--- src/rtl/signal_synth_if.sv ---
// Sample-stream bundle between the synthetic IF generator and a tracking channel.
// master: generator drives data/data_available/feed_complete/nav_req/chip_index, reads nav_bit.
// slave : channel/nav source reads the stream and supplies nav_bit.
interface signal_synth_if;
  logic [2:0] data;
  logic       data_available;
  logic       feed_complete;
  logic       nav_req;
  logic       nav_bit;
  logic [9:0] chip_index;

  modport master (
    output data, data_available, feed_complete, nav_req, chip_index,
    input  nav_bit
  );

  modport slave (
    input  data, data_available, feed_complete, nav_req, chip_index,
    output nav_bit
  );
endinterface

--- src/rtl/signal_synth.sv ---
// Synthetic GPS L1 C/A IF sample generator: 3-bit carrier x (PRN ^ nav) samples, one every SAMPLE_DIV clocks.
// Ports: clk, global_reset (sync, active high), clear (sync restart), enable (run/freeze), prn_tap_a/b,
//        carrier_inc, code_inc; stream outputs and nav_bit on the ss interface. Outputs registered, 1 cycle after sample edge.
module signal_synth #(
  parameter int SAMPLE_DIV        = 4,
  parameter int CARRIER_ACC_WIDTH = 24,
  parameter int CODE_ACC_WIDTH    = 32
) (
  input  logic                         clk,
  input  logic                         global_reset,
  input  logic                         clear,
  input  logic                         enable,
  input  logic [3:0]                   prn_tap_a,
  input  logic [3:0]                   prn_tap_b,
  input  logic [CARRIER_ACC_WIDTH-1:0] carrier_inc,
  input  logic [CODE_ACC_WIDTH-1:0]    code_inc,
  signal_synth_if.master               ss
);
  localparam int              PC_W    = $clog2(SAMPLE_DIV);
  localparam logic [PC_W-1:0] PC_LAST = PC_W'(SAMPLE_DIV - 1);

  logic [PC_W-1:0]              pc_q, pc_d;
  logic [CARRIER_ACC_WIDTH-1:0] car_q, car_d;
  logic [CODE_ACC_WIDTH-1:0]    code_q, code_d;
  logic [9:0]                   chip_q, chip_d;
  logic [4:0]                   ms_q, ms_d;
  logic                         nav_cur_q, nav_cur_d;
  logic [10:1]                  g1_q, g1_d;
  logic [10:1]                  g2_q, g2_d;
  logic [2:0]                   data_q, data_d;
  logic                         dav_q, dav_d;
  logic                         fc_q, fc_d;
  logic                         nreq_q, nreq_d;

  logic                         sample_edge;
  logic [2:0]                   bin;
  logic                         ca_chip, neg, big;
  logic [2:0]                   sample;
  logic                         code_cy;
  logic [CODE_ACC_WIDTH-1:0]    code_sum;
  logic                         g1_fb, g2_fb;

  // G2 stage select; a tap outside 1..10 contributes 0.
  function automatic logic tap_sel(input logic [10:1] g, input logic [3:0] t);
    tap_sel = 1'b0;
    for (int i = 1; i <= 10; i++) begin
      if (t == 4'(i)) tap_sel = g[i];
    end
  endfunction

  assign sample_edge = enable && (pc_q == PC_LAST);
  assign bin         = car_q[CARRIER_ACC_WIDTH-1 -: 3];
  assign ca_chip     = g1_q[10] ^ tap_sel(g2_q, prn_tap_a) ^ tap_sel(g2_q, prn_tap_b);
  // Carrier level is negative for bins 2..5 and has magnitude 3 for bins 0,3,4,7;
  // the code/nav symbol then flips the sign.
  assign neg         = (bin[2] ^ bin[1]) ^ (ca_chip ^ nav_cur_q);
  assign big         = ~(bin[1] ^ bin[0]);
  assign sample      = {neg, big ^ neg, 1'b1};
  assign {code_cy, code_sum} = {1'b0, code_q} + {1'b0, code_inc};
  assign g1_fb       = g1_q[3] ^ g1_q[10];
  assign g2_fb       = g2_q[2] ^ g2_q[3] ^ g2_q[6] ^ g2_q[8] ^ g2_q[9] ^ g2_q[10];

  always_comb begin
    pc_d      = pc_q;
    car_d     = car_q;
    code_d    = code_q;
    chip_d    = chip_q;
    ms_d      = ms_q;
    nav_cur_d = nav_cur_q;
    g1_d      = g1_q;
    g2_d      = g2_q;
    data_d    = data_q;
    dav_d     = 1'b0;
    fc_d      = 1'b0;
    nreq_d    = 1'b0;

    if (enable) pc_d = (pc_q == PC_LAST) ? '0 : pc_q + 1'b1;

    if (sample_edge) begin
      // Sample is formed from pre-advance state; all updates below land together.
      data_d = sample;
      dav_d  = 1'b1;
      car_d  = car_q + carrier_inc;
      code_d = code_sum;
      if (code_cy) begin
        if (chip_q == 10'd1022) begin
          chip_d = '0;
          g1_d   = '1;
          g2_d   = '1;
          fc_d   = 1'b1;
          if (ms_q == 5'd19) begin
            ms_d      = '0;
            nav_cur_d = ss.nav_bit;
            nreq_d    = 1'b1;
          end else begin
            ms_d = ms_q + 5'd1;
          end
        end else begin
          chip_d = chip_q + 10'd1;
          g1_d   = {g1_q[9:1], g1_fb};
          g2_d   = {g2_q[9:1], g2_fb};
        end
      end
    end
  end

  always_ff @(posedge clk) begin
    if (global_reset || clear) begin
      pc_q      <= '0;
      car_q     <= '0;
      code_q    <= '0;
      chip_q    <= '0;
      ms_q      <= '0;
      nav_cur_q <= 1'b0;
      g1_q      <= '1;
      g2_q      <= '1;
      data_q    <= '0;
      dav_q     <= 1'b0;
      fc_q      <= 1'b0;
      nreq_q    <= 1'b0;
    end else begin
      pc_q      <= pc_d;
      car_q     <= car_d;
      code_q    <= code_d;
      chip_q    <= chip_d;
      ms_q      <= ms_d;
      nav_cur_q <= nav_cur_d;
      g1_q      <= g1_d;
      g2_q      <= g2_d;
      data_q    <= data_d;
      dav_q     <= dav_d;
      fc_q      <= fc_d;
      nreq_q    <= nreq_d;
    end
  end

  assign ss.data           = data_q;
  assign ss.data_available = dav_q;
  assign ss.feed_complete  = fc_q;
  assign ss.nav_req        = nreq_q;
  assign ss.chip_index     = chip_q;
endmodule

--- src/flat_wrapper.sv ---
// flat-port wrapper written by rule: the top's interface ports become plain ports
module signal_synth_flat 
#(
  parameter int SAMPLE_DIV        = 4,
  parameter int CARRIER_ACC_WIDTH = 24,
  parameter int CODE_ACC_WIDTH    = 32
)
  (clk, global_reset, clear, enable, prn_tap_a, prn_tap_b, carrier_inc, code_inc, ss_data, ss_data_available, ss_feed_complete, ss_nav_req, ss_chip_index, ss_nav_bit);
  signal_synth_if ss_i ();
  input  logic clk;
  input  logic global_reset;
  input  logic clear;
  input  logic enable;
  input  logic [3:0] prn_tap_a;
  input  logic [3:0] prn_tap_b;
  input  logic [CARRIER_ACC_WIDTH-1:0] carrier_inc;
  input  logic [CODE_ACC_WIDTH-1:0] code_inc;
  output wire logic [$bits(ss_i.data)-1:0] ss_data;
  output wire logic [$bits(ss_i.data_available)-1:0] ss_data_available;
  output wire logic [$bits(ss_i.feed_complete)-1:0] ss_feed_complete;
  output wire logic [$bits(ss_i.nav_req)-1:0] ss_nav_req;
  output wire logic [$bits(ss_i.chip_index)-1:0] ss_chip_index;
  input wire logic [$bits(ss_i.nav_bit)-1:0] ss_nav_bit;
  assign ss_data = ss_i.data;
  assign ss_data_available = ss_i.data_available;
  assign ss_feed_complete = ss_i.feed_complete;
  assign ss_nav_req = ss_i.nav_req;
  assign ss_chip_index = ss_i.chip_index;
  assign ss_i.nav_bit = ss_nav_bit;
  signal_synth #(.SAMPLE_DIV(SAMPLE_DIV), .CARRIER_ACC_WIDTH(CARRIER_ACC_WIDTH), .CODE_ACC_WIDTH(CODE_ACC_WIDTH)) u_core (.clk(clk), .global_reset(global_reset), .clear(clear), .enable(enable), .prn_tap_a(prn_tap_a), .prn_tap_b(prn_tap_b), .carrier_inc(carrier_inc), .code_inc(code_inc), .ss(ss_i));
endmodule
--- config.mk ---
export PLATFORM = ihp-sg13g2
export DESIGN_NAME = signal_synth_flat
export DESIGN_NICKNAME = d
export VERILOG_FILES = /design/src/rtl/signal_synth_if.sv /design/src/rtl/signal_synth.sv /design/src/flat_wrapper.sv
export SDC_FILE = /design/constraint.sdc
export NUM_CORES = 1
export LEC_CHECK = 0
export BUFFER_PORTS_ARGS = -buffer_cell sg13g2_buf_2
export CELL_PAD_IN_SITES_DETAIL_PLACEMENT = 1
export CELL_PAD_IN_SITES_GLOBAL_PLACEMENT = 1
export CORE_MARGIN = 24
export CORE_UTILIZATION = 35
export CTS_CLUSTER_SIZE = 6
export DETAILED_ROUTE_END_ITERATION = 10
export GPL_ROUTABILITY_DRIVEN = 0
export PLACE_DENSITY_LB_ADDON = 0.1
export REMOVE_ABC_BUFFERS = 1
export SLEW_MARGIN = 20
export SYNTH_ARGS = -nofsm -noshare
export SYNTH_HDL_FRONTEND = slang
export SYNTH_SLANG_ARGS = --single-unit
--- constraint.sdc ---
create_clock -name clk -period 2.2 [get_ports clk]
set_input_delay 0.11 -clock clk [delete_from_list [all_inputs] [get_ports clk]]
set_output_delay 0.11 -clock clk [all_outputs]
set_load 0.01 [all_outputs]
--- ihp-sg13g2_excerpts/config.mk ---
# Some lines of ihp-sg13g2/config.mk
# A value set with ?= is a default, which the design's own settings replace.
export DONT_USE_CELLS += \
sg13g2_lgcp_1 \
sg13g2_sighold \
sg13g2_slgcp_1 \
sg13g2_dfrbp_2
export IO_PLACER_V ?= Metal2
export IO_PLACER_H ?= Metal3
export CORE_MARGIN ?= 17.5
export PLACE_DENSITY ?= 0.65
export MIN_ROUTING_LAYER    ?= Metal2
export MAX_ROUTING_LAYER    ?= Metal5
--- ihp-sg13g2_excerpts/tech.lef ---
# Some lines of ihp-sg13g2/lef/sg13g2_tech.lef
LAYER Metal1
  TYPE ROUTING ;
  DIRECTION HORIZONTAL ;
  PITCH 0.42 ;
  WIDTH 0.16 ;
END Metal1
LAYER Metal2
  TYPE ROUTING ;
  DIRECTION VERTICAL ;
  PITCH 0.48 ;
  WIDTH 0.20 ;
END Metal2
LAYER Metal3
  TYPE ROUTING ;
  DIRECTION HORIZONTAL ;
  PITCH 0.42 ;
  WIDTH 0.20 ;
END Metal3
LAYER Metal4
  TYPE ROUTING ;
  DIRECTION VERTICAL ;
  PITCH 0.48 ;
  WIDTH 0.20 ;
END Metal4
LAYER Metal5
  TYPE ROUTING ;
  DIRECTION HORIZONTAL ;
  PITCH 0.42 ;
  WIDTH 0.20 ;
END Metal5
# Some lines of ihp-sg13g2/lef/sg13g2_stdcell.lef
SITE CoreSite
  CLASS CORE ;
  SIZE 0.48 BY 3.78 ;
END CoreSite
--- ihp-sg13g2_excerpts/setRC.tcl ---
# Some lines of ihp-sg13g2/setRC.tcl
# kohm/um and pF/um, for estimates until the routed wires are extracted.
set_layer_rc -layer Metal2 -resistance 2.53519E-03 -capacitance 1.69121E-04
set_layer_rc -layer Metal3 -resistance 1.54329E-03 -capacitance 1.82832E-04
set_layer_rc -layer Metal4 -resistance 6.31424E-04 -capacitance 1.66454E-04
set_layer_rc -layer Metal5 -resistance 6.84051E-04 -capacitance 8.57431E-05
set_wire_rc -signal -resistance 2.07259E-03 -capacitance 1.73072E-04
set_wire_rc -clock -resistance 2.48603E-03 -capacitance 1.44812E-04
--- ihp-sg13g2_excerpts/cells.lib ---
/* Excerpt of the cell library that the flow read, with its values unchanged. Cells: for some kinds
   of gate, the type with the most total area after synthesis. Some cells of the worst setup path
   after synthesis are included. Some of that path's arcs have their delay table, in full. Further
   tables are examples, with their first few index points only. Everything else is left out. */
/* ihp-sg13g2/lib/sg13g2_stdcell_typ_1p20V_25C.lib */
library (sg13g2_stdcell_typ_1p20V_25C) {
  delay_model : table_lookup;
  capacitive_load_unit (1,pf);
  leakage_power_unit : "1pW";
  time_unit : "1ns";
  voltage_unit : "1V";
  nom_temperature : 25;
  nom_voltage : 1.2;
  operating_conditions (sg13g2_stdcell_typ_1p20V_25C) {
    process : 1;
    temperature : 25;
    voltage : 1.2;
  }
  lu_table_template (TIMING_DELAY_7x7ds1) {
    variable_1 : input_net_transition;
    variable_2 : total_output_net_capacitance;
  }
  power_lut_template (passive_POWER_7x1ds1) {
    variable_1 : input_transition_time;
  }
  cell (sg13g2_and2_1) {
    area : 9.072;
    pin (X) {
      direction : "output";
      function : "(A*B)";
      timing () {
        related_pin : "B";
        timing_sense : positive_unate;
        timing_type : combinational;
        cell_fall (TIMING_DELAY_7x7ds1) {
          index_1 ("0.0186, 0.0966, 0.174, 0.3294, 0.6408, 1.263, 2.5074");
          index_2 ("0.001, 0.0234, 0.039, 0.0648, 0.108, 0.18, 0.3");
          values ( \
            "0.0614448, 0.117965, 0.153018, 0.210706, 0.306659, 0.466508, 0.732921", \
            "0.0973659, 0.155017, 0.190214, 0.247848, 0.344, 0.503835, 0.770086", \
            "0.120862, 0.179861, 0.215178, 0.272913, 0.36892, 0.528953, 0.795142", \
            "0.154212, 0.216689, 0.252002, 0.309939, 0.406068, 0.566132, 0.832455", \
            "0.199945, 0.269128, 0.304506, 0.362277, 0.458214, 0.618285, 0.88465", \
            "0.256306, 0.336777, 0.373573, 0.431159, 0.526749, 0.68673, 0.952606", \
            "0.325908, 0.424188, 0.463893, 0.524454, 0.62005, 0.77953, 1.04597" \
          );
        }
      }
    }
    pin (A) {
      direction : "input";
      capacitance : 0.00254256;
    }
    pin (B) {
      direction : "input";
      capacitance : 0.00253612;
    }
  }
  cell (sg13g2_dfrbpq_1) {
    area : 48.9888;
    cell_leakage_power : 510.516;
    pin (Q) {
      direction : "output";
      function : "IQ";
    }
    pin (CLK) {
      direction : "input";
      capacitance : 0.00276968;
      internal_power () {
        rise_power (passive_POWER_7x1ds1) {
          index_1 ("0.0186, 0.0966");
          values ( \
            "0.0110468, 0.0106605" \
          );
        }
      }
    }
    pin (D) {
      direction : "input";
      capacitance : 0.00141962;
    }
    pin (RESET_B) {
      direction : "input";
      capacitance : 0.00508666;
    }
    ff (IQ,IQN) {
      clear : "RESET_B'";
      clocked_on : "CLK";
      next_state : "D";
    }
  }
  cell (sg13g2_nor2_1) {
    area : 7.2576;
    cell_leakage_power : 82.9235;
    pin (Y) {
      direction : "output";
      function : "!(A+B)";
    }
    pin (A) {
      direction : "input";
      capacitance : 0.00304068;
    }
    pin (B) {
      direction : "input";
      capacitance : 0.00291906;
    }
  }
  cell (sg13g2_o21ai_1) {
    area : 9.072;
    cell_leakage_power : 126.64;
    pin (Y) {
      direction : "output";
      function : "!((A1+A2)*B1)";
      timing () {
        related_pin : "A1";
        timing_sense : negative_unate;
        timing_type : combinational;
        cell_fall (TIMING_DELAY_7x7ds1) {
          index_1 ("0.0186, 0.0966, 0.174, 0.3294, 0.6408, 1.263, 2.5074");
          index_2 ("0.001, 0.0234, 0.039, 0.0648, 0.108, 0.18, 0.3");
          values ( \
            "0.0463427, 0.141384, 0.206096, 0.312835, 0.491527, 0.788969, 1.28459", \
            "0.0732122, 0.176555, 0.241735, 0.348663, 0.527427, 0.824863, 1.32033", \
            "0.089886, 0.206298, 0.274053, 0.382101, 0.560917, 0.858647, 1.35448", \
            "0.11147, 0.254549, 0.329951, 0.444608, 0.626838, 0.925009, 1.42063", \
            "0.137592, 0.328458, 0.419869, 0.550991, 0.749079, 1.05726, 1.55546", \
            "0.166737, 0.433131, 0.552685, 0.716619, 0.949946, 1.29328, 1.81636", \
            "0.199399, 0.565233, 0.732938, 0.954609, 1.25187, 1.66783, 2.264" \
          );
        }
      }
    }
    pin (A1) {
      direction : "input";
      capacitance : 0.00337155;
    }
    pin (A2) {
      direction : "input";
      capacitance : 0.0033406;
    }
    pin (B1) {
      direction : "input";
      capacitance : 0.00320963;
    }
  }
  cell (sg13g2_xnor2_1) {
    area : 14.5152;
    cell_leakage_power : 194.767;
    pin (Y) {
      direction : "output";
      function : "!(A^B)";
    }
    pin (A) {
      direction : "input";
      capacitance : 0.00562179;
    }
    pin (B) {
      direction : "input";
      capacitance : 0.00508831;
    }
  }
}
# Cells and area after synthesis, for the excerpt's cell types

Cells by type:

| cell                          | number | area of all instances (um^2) |
|---|---|---|
| dfrbpq_1                      | 100    | 4,898.9 |
| nor2_1                        | 177    | 1,284.6 |
| xnor2_1                       | 83     | 1,204.8 |
| o21ai_1                       | 65     | 589.7 |
| and2_1                        | 35     | 317.5 |
| types not in the excerpt (35) | 424    | 4,281.4 |
| total                         | 884    | 12,576.9 |

# Worst setup path after synthesis, arc by arc

No wires, ideal clock.

Path kind: register -> register
Clock arrival at the launching flip-flop: 0.0000 ns

Arcs:

| cell     | timing arc | transitions  | input slew (ns) | fanout | output load (pF) | cell delay (ns) |
|---|---|---|---|---|---|---|
| dfrbpq_1 | CLK to Q   | rise to fall | 0.0000          | 1      | 0.0084           | 0.1635 |
| buf_8    | A to X     | fall to fall | 0.0358          | 7      | 0.0242           | 0.0794 |
| o21ai_1  | A1 to Y    | fall to rise | 0.0252          | 1      | 0.0031           | 0.0839 |
| a221oi_1 | B2 to Y    | rise to fall | 0.0681          | 2      | 0.0044           | 0.0839 |
| nand2b_2 | A_N to Y   | fall to fall | 0.0752          | 3      | 0.0076           | 0.1269 |
| and3_1   | C to X     | fall to fall | 0.0417          | 2      | 0.0055           | 0.0923 |
| or4_2    | B to X     | fall to fall | 0.0301          | 3      | 0.0087           | 0.2484 |
| a21o_2   | A2 to X    | fall to fall | 0.0617          | 3      | 0.0120           | 0.1621 |
| a22oi_1  | A1 to Y    | fall to rise | 0.0442          | 3      | 0.0099           | 0.1164 |
| o21ai_1  | A1 to Y    | rise to fall | 0.1272          | 3      | 0.0083           | 0.1152 |
| nand4_1  | B to Y     | fall to rise | 0.0780          | 1      | 0.0031           | 0.0601 |
| nand4_1  | B to Y     | rise to fall | 0.0449          | 1      | 0.0084           | 0.1396 |
| buf_8    | A to X     | fall to fall | 0.1307          | 8      | 0.0269           | 0.1205 |
| and2_1   | B to X     | fall to fall | 0.0298          | 1      | 0.0084           | 0.0854 |
| buf_8    | A to X     | fall to fall | 0.0372          | 9      | 0.0258           | 0.0807 |
| nand4_1  | D to Y     | fall to rise | 0.0258          | 1      | 0.0052           | 0.0499 |
| xor2_1   | B to X     | rise to rise | 0.0526          | 1      | 0.0058           | 0.1160 |
| nor2_2   | B to Y     | rise to fall | 0.0793          | 1      | 0.0014           | 0.0353 |

Arrival time: 1.9594 ns
Required time: 2.0818 ns
Setup slack: 0.1224 ns

==> impl_metrics.py <==
metrics = {
    "sta": {
        "timing.max_slew.rel_slack_pct": 84.4,
        "timing.fmax_ghz": 0.454,
        "slew_at_the_pin_closest_to_its_max_slew_limit_ps": 391,
        "worst_slack_ps": -2.60,
        "number_of_max_fanout_violations_in_the_final_report": 1,
        "grt_setup_unrepaired": "true",
        "timing_hold_violations_final": 0,
        "finalSetupViolations": 2,
        "timing.final.crit_period_ps": 2200,
        "hold-worst-slack_ps": 65.4,
        "drv_slew": 0,
        "final_min_period_over_clock_period_pct": 100,
        "fin_worst_skew_ps": 5.83,
    },
    "final_layout": {
        "utilization_pct": 44.5,
        "layout-drive-gt1-share_pct": 15.2,
        "layout.cells.most_common": "sg13g2_nor2_1",
        "num_antenna_cells": 0,
        "post_layout_nonfiller_instances": 1165,
        "most_used_cells_in_the_layout_excluding_fill_and_tap_cells": "163 x sg13g2_nor2_1, 100 x sg13g2_tiehi, 94 x sg13g2_dfrbpq_1",
        "filler_cell_count": 2540,
        "area_growth_pct": 24.0,
        "nNetsFinal": 1224,
        "post-route-cell-area_um2": 15600,
    },
    "critical_path": {
        "timing.critical_path.max_delay_family": "simple AND/OR/NAND/NOR gates",
        "worst-path-max-fanout": 4,
        "critPathLaunch": "u_core.code_q[2]$_SDFFE_PP0P_",
        "crit_path_frequent_cell": "sg13g2_buf_1",
        "worst-endpoint-arrival_ps": 2380,
        "cp_slowest_stage_delay_ps": 190,
        "rr_startpoint": "u_core.code_q[2]$_SDFFE_PP0P_",
        "crit_slowest_cell": "sg13g2_dfrbpq_2",
        "cp_num_cells": 23,
        "critPathLaunchType": "flop",
        "ff2ff_path_depth": 23,
        "kind_of_end_point_of_the_critical_path": "flop",
        "worst-path-buf-inv": 9,
        "crit_required_ps": 2380,
        "critPathKind": "flop to flop",
        "critical_path.cell_chain": "o21ai_1 -> a221oi_1 -> nand2b_2 -> and3_1 -> buf_1 -> buf_1 -> buf_1 -> buf_1 -> buf_1 -> buf_1 -> buf_1 -> buf_1 -> buf_1 -> nor3_2 -> nor2b_2 -> nor2_1 -> nor2_2 -> o21ai_1 -> nand2_1 -> xor2_1 -> nand2_1 -> xor2_1 -> nor2_1",
    },
    "routing": {
        "drt_iter0_drcs": 205,
        "routed-via-count": 6145,
        "detail_route.wl_per_cell_um": 21.9,
        "antenna_violating_nets_post_route": 0,
        "drt-pass1-iter-count": 4,
        "avgViaCountPerCell": 5.27,
        "routed_wirelength_mm": 25.6,
        "drcViolationCount": 0,
    },
    "clocking": {
        "clk_pin_slew_ps": 30,
        "clockRootBuffer": "sg13g2_buf_8",
        "cts_inserted_buffers": 17,
        "clock_tree_from_tritoncts": "done",
        "cts_max_path_buffers": 2,
        "worst_skew_late_latency_ps": 300,
        "clock_tree.htree_level_count": 4,
        "cts.sink_count": 100,
    },
    "floorplanning": {
        "die_h_um": 238,
        "fp-row-count": 49,
        "core_area_um2": 35000,
        "initial_utilization_pct": 35.9,
        "ios": 85,
        "die_area_um2": 56400,
        "die_x_um": 238,
        "floorplan.tapcells": 0,
    },
    "grt": {
        "first_pass_grt_wire_length_mm": 40.3,
        "initial_antenna_violation_count": 0,
        "gr-max-usage-layer": "Metal2",
        "grt_util_metal4_pct": 0,
        "total_grt_usage_pct": 6.10,
        "groute.layer.metal2.usage_pct": 15.3,
        "number_of_global_route_vias_before_repair": 6657,
        "grt.overflow.total": 0,
        "grt_start_max_net_pins": 17,
        "globalRoutemetal3Util_pct": 9.69,
    },
    "run": {
        "timing.max_cap.violations": 0,
    },
    "logic_synthesis": {
        "synth_largest_type_area_fraction_pct": 39.0,
        "ys.flop_type": "sg13g2_dfrbpq_1",
        "number_of_library_cell_types_mapped_by_synthesis": 40,
        "count_of_yosys_warnings_during_synthesis": 1,
        "netlist_instances": 884,
        "ys_seq_elements": 100,
        "synthDominantAreaCellType": "sg13g2_dfrbpq_1",
        "synthesis.area_um2": 12600,
        "synth_area_leaders": "sg13g2_dfrbpq_1 39%, sg13g2_nor2_1 10%, sg13g2_xnor2_1 9.6%",
        "synth_seq_area_share_pct": 39.0,
        "synth.avg_cell_area_um2": 14.2,
    },
    "power": {
        "powerDensity_nw_per_um2": 278,
        "power.ir.vdd_worst_uv": 4970,
        "total_leakage_power_nw": 1180,
    },
    "place": {
        "pre_cts_slack_ps": -94.2,
        "port_buffers": 84,
        "postPlaceCellArea_um2": 14200,
        "placed_cells_incl_taps": 1094,
        "dpl.hpwl_mm": 19.9,
    },
    "run_status": {
        "status": "complete, but fails checks",
        "failing_checks": "fanout limit, setup timing",
    },
    "hold_path": {
        "hold_path_cell_cnt": 4,
        "min-delay-path-class": "primary input to flop",
        "hp-start": "code_inc[0]",
    },
}
-- routing by layer --
metal / wire length [µm] / up-vias
Metal5: 0 / -
Metal2: 14400 / 2657
Metal3: 11000 / 36
Metal4: 139 / 0
Metal1: - / 3452
-- cell usage after synthesis, types with 2 or more instances --
cell type / n
sg13g2_nor3_2: 2
sg13g2_or4_1: 2
sg13g2_nor4_1: 5
sg13g2_a221oi_1: 10
sg13g2_inv_1: 33
sg13g2_o21ai_1: 65
sg13g2_nor3_1: 16
sg13g2_xor2_1: 33
sg13g2_nor2b_1: 23
sg13g2_nor2_2: 2
sg13g2_nand4_1: 10
sg13g2_and2_1: 35
sg13g2_nand3b_1: 6
sg13g2_nand2_1: 70
sg13g2_xnor2_1: 83
sg13g2_mux2_1: 10
sg13g2_dfrbpq_1: 100
sg13g2_a21o_1: 13
sg13g2_nor2_1: 177
sg13g2_buf_1: 27
sg13g2_buf_4: 4
sg13g2_nand3_1: 21
sg13g2_nand2b_2: 2
sg13g2_or3_1: 2
sg13g2_nand2b_1: 10
sg13g2_buf_8: 6
sg13g2_or2_1: 27
sg13g2_a21oi_1: 45
sg13g2_a22oi_1: 15
sg13g2_and3_1: 16
sg13g2_buf_2: 5
-- final cells by class --
type	instances	area, µm²	share of cell area (%)
Multi-Input combinational cell	708	7230	46.4
Sequential cell	100	4910	31.5
Inverter	33	181	1.16
Clock inverter	12	65.3	0.419
Timing Repair Buffer	195	1730	11.1
Tie cell	100	726	4.65
Clock buffer	17	749	4.80
-- where the power goes --
part,internal (mW),switching (mW)
registers,2.41,0.000969
logic,0.0902,0.132
clock network,1.11,0.590
total,3.61,0.723
-- repair_timing --
item,4_1_cts,5_1_grt
hold endpoints to repair,2,0
endpoints found under the setup margin,37,52
hold buffers,2,0
setup buffers,28,19
pin swaps,16,50
resized for setup,10,53
-- kinds of logic (layout without fill, tap and decap cells) --
| kind of cell | after synthesis | after routing | synth area share (%) |
|---|---|---|---|
| buffers and inverters | 75 | 257 | 4.93 |
| xor gates and xnor gates | 116 | 116 | 13.4 |
| DFF | 100 | 100 | 39.0 |
| and+or+nand+nor | 431 | 431 | 29.0 |
| other | 1 | 100 | 0.0577 |
| AOI/OAI and AO/OA | 150 | 150 | 11.9 |
| muxes | 11 | 11 | 1.75 |
-- state kept, by name, summed over array words and instances, names as in the netlist --
register / count
u_core.pc_q: 2
u_core.ss.data: 3
u_core.code_q: 32
u_core.g1_q: 10
u_core.nav_cur_q: 1
u_core.ss.chip_index: 10
u_core.g2_q: 10
u_core.ms_q: 5
u_core.car_q: 24
u_core.ss.feed_complete: 1
u_core.ss.nav_req: 1
u_core.ss.data_available: 1
-- tightest hold or removal path, cell delays in order --
cell and delay, ps:
sg13g2_buf_2 70, sg13g2_nand2_1 40, sg13g2_xor2_1 80, sg13g2_nor2_1 40
-- metrics by stage --
stage	total power [mW]	setup TNS (ps)
after floorplan	2.54	-29120
after global placement	2.64	-346
after detailed placement	2.64	-2000
after CTS	4.37	-33.8
after global routing	4.48	-6280
final	4.33	-4.52
-- path summary, 6_finish.rpt --
path,slack [ps],endpoint
worst max register to register,-3,u_core.code_q[14]$_SDFFE_PP0P_
worst min-delay path,70,u_core.code_q[0]$_SDFFE_PP0P_
worst min register to register,300,u_core.ss.data[0]$_SDFFE_PP0P_
worst max-delay path,-3,u_core.code_q[14]$_SDFFE_PP0P_
No activity file was read; power rests on OpenSTA's default activity.
